--- src/rtl/branch_predictor.sv ---
// branch_predictor
// Table of saturating counters indexed by PC (bimodal) or PC XOR global
// history (gshare). Lookups return a registered prediction one cycle later;
// resolved branches train the table, shift the history and bump statistics.
module branch_predictor #(
   parameter int ENTRIES   = 64,
   parameter int CNT_BITS  = 2,
   parameter int MODE      = 0,
   parameter int HIST_BITS = 6
) (
   input  logic                 clk,
   input  logic                 rst,
   input  logic                 lookup_valid,
   input  logic [31:0]          lookup_pc,
   output logic                 pred_valid,
   output logic                 pred_taken,
   output logic [HIST_BITS-1:0] pred_hist,
   input  logic                 upd_valid,
   input  logic [31:0]          upd_pc,
   input  logic                 upd_taken,
   input  logic                 upd_pred,
   input  logic [HIST_BITS-1:0] upd_hist,
   output logic [HIST_BITS-1:0] ghr,
   output logic [31:0]          stat_branches,
   output logic [31:0]          stat_mispredicts
);

   localparam int IW = $clog2(ENTRIES);

   typedef logic [IW-1:0]        idx_t;
   typedef logic [CNT_BITS-1:0]  cnt_t;
   typedef logic [HIST_BITS-1:0] hist_t;

   localparam cnt_t CNT_MAX  = {CNT_BITS{1'b1}};
   // Weakly not-taken: MSB clear, all lower bits set.
   localparam cnt_t CNT_INIT = {1'b0, {(CNT_BITS-1){1'b1}}};

   // Saturating up/down step of one counter.
   function automatic cnt_t sat_step(input cnt_t c, input logic taken);
      cnt_t r;
      r = c;
      if (taken) begin
         if (c != CNT_MAX) r = c + 1'b1;
      end else begin
         if (c != '0) r = c - 1'b1;
      end
      return r;
   endfunction

   // Statistics counters stick at all-ones instead of wrapping.
   function automatic logic [31:0] sat_inc32(input logic [31:0] v);
      return (v == 32'hFFFF_FFFF) ? v : v + 32'd1;
   endfunction

   // Table index: word index of the PC, optionally hashed with history.
   function automatic idx_t make_idx(input idx_t pc_idx, input hist_t h);
      idx_t hx;
      hx = (MODE != 0) ? idx_t'(h) : '0;
      return pc_idx ^ hx;
   endfunction

   // State
   cnt_t        cnt_q [ENTRIES];
   cnt_t        cnt_d [ENTRIES];
   hist_t       ghr_q, ghr_d;
   logic [31:0] br_q, br_d;
   logic [31:0] mis_q, mis_d;
   logic        pred_valid_q, pred_valid_d;
   logic        pred_taken_q, pred_taken_d;
   hist_t       pred_hist_q, pred_hist_d;

   // Combinational helpers
   idx_t lk_idx;
   idx_t up_idx;
   cnt_t up_new;
   cnt_t lk_cnt;

   // Only the word-index bits of the PCs participate in indexing.
   logic unused_pc_bits;
   assign unused_pc_bits = ^{lookup_pc[31:IW+2], lookup_pc[1:0],
                             upd_pc[31:IW+2], upd_pc[1:0]};

   // Index generation, counter training value and write-first read of the table.
   always_comb begin
      lk_idx = make_idx(lookup_pc[IW+1:2], ghr_q);
      up_idx = make_idx(upd_pc[IW+1:2], upd_hist);
      up_new = sat_step(cnt_q[up_idx], upd_taken);
      lk_cnt = cnt_q[lk_idx];
      if (upd_valid && (up_idx == lk_idx)) begin
         lk_cnt = up_new;
      end
   end

   // Next-state for table, history, statistics and the prediction register.
   always_comb begin
      cnt_d        = cnt_q;
      ghr_d        = ghr_q;
      br_d         = br_q;
      mis_d        = mis_q;
      pred_valid_d = lookup_valid;
      pred_taken_d = lookup_valid & lk_cnt[CNT_BITS-1];
      pred_hist_d  = lookup_valid ? ghr_q : '0;
      if (upd_valid) begin
         cnt_d[up_idx] = up_new;
         ghr_d         = hist_t'({ghr_q, upd_taken});
         br_d          = sat_inc32(br_q);
         if (upd_pred != upd_taken) begin
            mis_d = sat_inc32(mis_q);
         end
      end
   end

   // Register all state; reset wins over any lookup or update in the same cycle.
   always_ff @(posedge clk) begin
      if (rst) begin
         for (int i = 0; i < ENTRIES; i++) begin
            cnt_q[i] <= CNT_INIT;
         end
         ghr_q        <= '0;
         br_q         <= '0;
         mis_q        <= '0;
         pred_valid_q <= 1'b0;
         pred_taken_q <= 1'b0;
         pred_hist_q  <= '0;
      end else begin
         cnt_q        <= cnt_d;
         ghr_q        <= ghr_d;
         br_q         <= br_d;
         mis_q        <= mis_d;
         pred_valid_q <= pred_valid_d;
         pred_taken_q <= pred_taken_d;
         pred_hist_q  <= pred_hist_d;
      end
   end

   assign pred_valid       = pred_valid_q;
   assign pred_taken       = pred_taken_q;
   assign pred_hist        = pred_hist_q;
   assign ghr              = ghr_q;
   assign stat_branches    = br_q;
   assign stat_mispredicts = mis_q;

endmodule
--- config.mk ---
export PLATFORM = ihp-sg13g2
export DESIGN_NAME = branch_predictor
export DESIGN_NICKNAME = d
export VERILOG_FILES = /design/src/rtl/branch_predictor.sv
export SDC_FILE = /design/constraint.sdc
export NUM_CORES = 1
export LEC_CHECK = 0
export ABC_AREA = 1
export BUFFER_PORTS_ARGS = -buffer_cell sg13g2_buf_4
export CORE_ASPECT_RATIO = 2
export CORE_UTILIZATION = 30
export DETAILED_ROUTE_END_ITERATION = 7
export GPL_ROUTABILITY_DRIVEN = 0
export PLACE_DENSITY = 0.5
export SYNTH_ARGS = -nofsm -noshare
export SYNTH_HDL_FRONTEND = slang
export SYNTH_SLANG_ARGS = --single-unit
--- constraint.sdc ---
create_clock -name clk -period 2.7 [get_ports clk]
set_clock_uncertainty 0.1 [all_clocks]
set_input_delay 0.27 -clock clk [delete_from_list [all_inputs] [get_ports clk]]
set_output_delay 0.27 -clock clk [all_outputs]
set_load 0.02 [all_outputs]
==> impl_metrics.ini, run 1 <==
[detailed_routing]
wl_metal2_um = 29400
drt-pass1-iter-count = 6
routedWlPerCell_um = 29.9
ant_nets = 0
vias_per_cell = 5.99
first_iter_violations = 694
vias = 10300
drc_errors = 0
dr_wl_metal4_um = 2840
routed_wl_um = 51600
wl_metal3_um = 19300

[floorplan]
core_um2 = 65000
die_x_um = 217
io-pin-count = 154
die_h_um = 398
n_tap_cell = 0
start_util = 0.305
rows = 95
die_area_um2 = 86300

[worst_setup_path]
crit_chain = nand3_1, nor3_2, nand4_1, nor3_2, nand4_1, nor3_2, nand3_1, nor2b_2, nand2_2, nand2_2, buf_2, xor2_1, nor2_1
cp.buffers_inverters = 1
reg2reg_depth = 13
critPathSlowestCell = dfrbpq_1
max_stage_delay_ps = 250
worstReg2RegEnd = stat_branches[0]$_SDFFE_PP0P_
cp-start-kind = flop
rrSetupSlack_ps = 380
cp-endpoint = stat_branches[0]$_SDFFE_PP0P_
crit_path_end_kind = flop
startpoint = stat_branches[0]$_SDFFE_PP0P_
cp_num_cells = 13
cp_top_family = simple AND/OR/NAND/NOR gates
crit_type = reg -> reg
crit_required_ps = 2730
crit_arrival_ps = 2350
rr_startpoint = stat_branches[0]$_SDFFE_PP0P_
path_max_fanout = 8
cp_common_cell = nor3_2

[status]
status = finished clean

[run]
cap_violations = 0

[timing]
worst_pin_slew_ps = 579
max_slew_margin = 0.769
setup_tns_ps = 0
hold_violations = 0
max_freq_mhz = 431
fanout_violations = 0
rsz0062_at_grt = no
drv_slew = 0
post-route-period-util = 0.860
setup_violations = 0
finalWorstPathRequiredPeriod_ps = 2320

[power]
max-vdd-ir-drop_mv = 4.58
leakagePower_nw = 2620
power_density_nw_per_um2 = 295

[grt]
grtUsageTotal = 0.0793
grt_pass1_wl_um = 76900
grt_max_degree = 9
overflow = 0
first_global_vias = 10100
antenna_found_initial = 0

[yosys]
ys_seq_area_frac = 0.510
syn_area_um2 = 19800
ys_types = 33
avgSynthCellArea_um2 = 14.9
netlist_instances = 1333
yosys_warnings = 1
synth_seq_cells = 206

[hold_path]
worstHoldPathType = in -> reg

[clock_tree]
cts_sinks = 206
clock_latency_ps = 260
numCtsBuffers = 31
clock-root-buffer = buf_16
postCtsSetupRepairBufs = 0
cts_resized = 0
h-tree-depth = 2
path_clk_slew_ps = 20
cts_tree = built
clockBufferDepth = 3
cts_hold_buf = 0

[final_layout]
instances_no_fill = 1725
n_antenna_cell = 0
syn_to_final_growth_pct = 24.6
finalInstanceArea_um2 = 24700
drive_gt1_frac = 0.116
fin_util = 0.380
nNetsFinal = 1800
final_cell_mix = 206 x dfrbpq_1, 206 x tiehi, 175 x a21oi_1

[place]
dp_hpwl_um = 40600
place_area_um2 = 23200
dp_cells = 1691
io_buffer_count = 95
-- cells in the mapped netlist --
cell / n / area (µm²)
nor3_1: 78 / 708
inv_4: 1 / 10.9
buf_16: 2 / 90.7
nand2_2: 16 / 174
nand2_1: 118 / 856
xor2_1: 6 / 87.1
tiehi: 1 / 7.26
nand3b_1: 4 / 50.8
or2_1: 1 / 9.07
nor2_1: 167 / 1210
a22oi_1: 61 / 662
buf_2: 9 / 81.6
buf_8: 2 / 47.2
a221oi_1: 8 / 116
nand4_1: 26 / 283
nor4_1: 1 / 10.9
a21oi_2: 12 / 174
buf_4: 5 / 72.6
dfrbpq_1: 206 / 10100
nand2b_1: 7 / 63.5
nor3_2: 5 / 81.6
inv_1: 122 / 664
nor2b_1: 55 / 499
and4_1: 2 / 29.0
xnor2_1: 6 / 87.1
and3_1: 1 / 12.7
o21ai_1: 119 / 1080
nand3_1: 37 / 336
nor2_2: 1 / 10.9
buf_1: 67 / 486
and2_1: 10 / 90.7
nor2b_2: 2 / 25.4
a21oi_1: 175 / 1590
-- area by class of cell --
class | instances | area, µm²
multi-input combinational | 918 | 8250
clock buffer | 33 | 1500
tie | 206 | 1500
timing repair buffer | 238 | 2660
clock inverter | 1 | 7.26
fill | 4245 | 40300
inverter | 123 | 675
sequential | 206 | 10100
-- power breakdown --
part           switching (mW)  internal [mW]
logic                   0.315          0.158
clock network           0.968           1.78
registers              0.0184           4.04
-- worst reg2reg max path: cells and delay by family, from the launching register on --
kind,cells,stage delay (ps)
AND/OR/NAND/NOR,11,1530
XOR/XNOR,1,130
flip-flops,1,250
buffers and inverters,1,190
-- metal layers --
metal | track usage | up-vias | part of all wire
Metal3 | 0.104 | 336 | 0.37
Metal5 | 0 | - | 0.00037
Metal2 | 0.226 | 4728 | 0.57
Metal4 | 0.000757 | 3 | 0.055
Metal1 | - | 5273 | -
-- worst min path at each step --
| stage | from | endpoint | slack (ps) | cells after the start |
|---|---|---|---|---|
| after floorplan | cnt_q[25]$_SDFFE_PP0P_ | cnt_q[25]$_SDFFE_PP0P_ | 180 | 2 |
| after global placement | ghr[5]$_SDFFE_PP0P_ | pred_hist[5]$_SDFF_PP0_ | 190 | 2 |
| after detailed placement | ghr[5]$_SDFFE_PP0P_ | pred_hist[5]$_SDFF_PP0_ | 190 | 2 |
| after CTS | rst | cnt_q[50]$_SDFFE_PP1P_ | 100 | 3 |
| after global routing | rst | cnt_q[54]$_SDFFE_PP1P_ | 110 | 3 |
| final | rst | cnt_q[54]$_SDFFE_PP1P_ | 140 | 3 |
-- per-stage QoR --
stage               setup WS (ps)  hold WS, ps  total power [mW]
floorplan                     592          180              4.34
global placement              262          187              4.57
detailed placement            238          189              4.56
CTS                           359         97.3              7.32
global route                  168          112              7.48
finish                        379          144              7.28
-- cells by family after synthesis --
kind of cell / share of synthesized area
xor gates and xnor gates: 0.00880
AOI/OAI and AO/OA: 0.183
buffers and inverters: 0.0734
DFF: 0.510
and+or+nand+nor: 0.225
other: 0.000367
-- flip-flops by register name, indices dropped and copies added, names as in the netlist --
name / flops
stat_branches: 32
ghr: 6
cnt_q: 128
pred_valid: 1
stat_mispredicts: 32
pred_taken: 1
pred_hist: 6
Note: power is estimated with default switching activity, not from simulation.
==> run 2: changes to the inputs <==
--- a/config.mk
+++ b/config.mk
@@ -11,7 +11,8 @@
 export CORE_UTILIZATION = 30
 export DETAILED_ROUTE_END_ITERATION = 7
 export GPL_ROUTABILITY_DRIVEN = 0
-export PLACE_DENSITY = 0.5
+export PLACE_DENSITY = 0.52
+export SLEW_MARGIN = 20
 export SYNTH_ARGS = -nofsm -noshare
 export SYNTH_HDL_FRONTEND = slang
 export SYNTH_SLANG_ARGS = --single-unit
==> run 2 against run 1 <==
- register-to-register slack lost 160 ps
- global-route usage is essentially flat
- critical path type unchanged
- worst hold slack lost 26 ps
- wire length grew 0.62%
- critical path depth grew 2
- clock power is essentially flat
- non-clock buffer count shrank 9
- cell count shrank 0.52%
- maximum frequency shrank 6.3%
- via count grew 0.64%
- total power shrank 0.31%
==> impl_metrics.ini, run 2 (synthesis results as in run 1) <==
[timing]
rsz0062_at_grt = no
fanout_violations = 0
setup_tns_ps = 0
max_freq_mhz = 403
hold_violations = 0
whs_ps = 118
post-route-period-util = 0.918
setup_ws_ps = 222
finalWorstPathRequiredPeriod_ps = 2480
setup_violations = 0
max_slew_margin = 0.726
drv_slew = 0
worst_pin_slew_ps = 688

[final_layout]
syn_to_final_growth_pct = 24.3
n_antenna_cell = 0
drive_gt1_frac = 0.116
final_cell_mix = 206 x dfrbpq_1, 206 x tiehi, 175 x a21oi_1
regMostFlops = cnt_q
instances_no_fill = 1716
finalInstanceArea_um2 = 24600
largest_register_ffs = 128
nNetsFinal = 1791

[floorplan]
die_x_um = 217
start_util = 0.305
die_area_um2 = 86300
io-pin-count = 154
die_h_um = 398
rows = 95
n_tap_cell = 0
core_um2 = 65000

[worst_setup_path]
crit_type = reg -> reg
rr_startpoint = stat_branches[0]$_SDFFE_PP0P_
crit_arrival_ps = 2510
critPathSlowestCell = dfrbpq_1
crit_required_ps = 2730
cp-start-kind = flop
crit_path_end_kind = flop
path_max_fanout = 8
reg2reg_depth = 15
max_stage_delay_ps = 240
crit_chain = nand3_1, nor3_2, nand4_1, buf_4, nor3_2, nand4_1, nor3_2, nand3_1, nor2b_2, nand2_2, buf_1, buf_1, nand3_1, nand2_2, a21oi_2
worstReg2RegEnd = stat_branches[3]$_SDFFE_PP0P_
cp-endpoint = stat_branches[3]$_SDFFE_PP0P_
startpoint = stat_branches[0]$_SDFFE_PP0P_
rrSetupSlack_ps = 220

[place]
place_area_um2 = 23100
io_buffer_count = 95
dp_cells = 1681
dp_hpwl_um = 41200
dp_slack_ps = 226

[clock_tree]
path_clk_slew_ps = 20
cts_resized = 0
numCtsBuffers = 31
clockBufferDepth = 3
postCtsSetupRepairBufs = 0
h-tree-depth = 2
cts_hold_buf = 0
clock_latency_ps = 260
cts_sinks = 206
clock-root-buffer = buf_16
cts_tree = built

[detailed_routing]
routed.top_layer = Metal5
vias_per_cell = 6.06
wl_metal3_um = 18600
first_iter_violations = 858
vias = 10400
drc_errors = 0
routed_wl_um = 51900
ant_nets = 0
routedWlPerCell_um = 30.3
wl_metal2_um = 29200
drt-pass1-iter-count = 5
dr_wl_metal4_um = 4100

[run]
cap_violations = 0

[grt]
overflow = 0
grt_pass1_wl_um = 76000
first_global_vias = 9841
grt_max_degree = 9
antenna_found_initial = 0
grtUsageTotal = 0.0788

[power]
max-vdd-ir-drop_mv = 6.93
leakagePower_nw = 2630
power_density_nw_per_um2 = 295

[status]
status = finished clean

[hold_path]
worstHoldPathType = in -> reg
holdPathStages = 3
[run 2: power breakdown]
| part | total (mW) | switching (mW) | internal [mW] |
|---|---|---|---|
| combinational | 0.468 | 0.315 | 0.152 |
| clock | 2.73 | 0.952 | 1.78 |
| sequential | 4.06 | 0.0189 | 4.04 |
| total | 7.26 | 1.29 | 5.97 |
[run 2: critical path, delay by kind of cell, from the launching register on]
| kind | cells | cell delay, ps |
|---|---|---|
| DFF | 1 | 240 |
| buffers and inverters | 3 | 470 |
| AOI/OAI and AO/OA | 1 | 60 |
| and+or+nand+nor | 11 | 1480 |
[run 2: routing by layer]
layer | track usage | vias to the layer above
Metal1 | - | 5248
Metal2 | 0.224 | 4790
Metal3 | 0.0971 | 366
Metal4 | 0.00934 | 2
Metal5 | 0 | -
[run 2: metrics by stage]
stage               power, mW   util
global placement         4.56  0.355
global route             7.46  0.379
detailed placement       4.56  0.355
floorplan                4.34      -
finish                   7.26  0.379
CTS                      7.30  0.378
[run 2: layout make-up]
type                    count  area (µm²)
multi-input cells         918        8250
flip-flops and latches    206       10100
clock inverters             1        7.26
fillers                  4213       40400
tie cells                 206        1500
repair buffers            229        2590
clock buffers              33        1500
inverters                 123         675
[run 2: worst min-delay path by stage]
stage | startpoint | end | slack, ps
3_5_place_dp | ghr[5]$_SDFFE_PP0P_ | pred_hist[5]$_SDFF_PP0_ | 190
6_report | rst | cnt_q[16]$_SDFFE_PP1P_ | 120
4_1_cts | rst | cnt_q[16]$_SDFFE_PP1P_ | 80
5_1_grt | rst | cnt_q[16]$_SDFFE_PP1P_ | 90
3_3_place_gp | ghr[5]$_SDFFE_PP0P_ | pred_hist[5]$_SDFF_PP0_ | 190
2_1_floorplan | cnt_q[25]$_SDFFE_PP0P_ | cnt_q[25]$_SDFFE_PP0P_ | 180
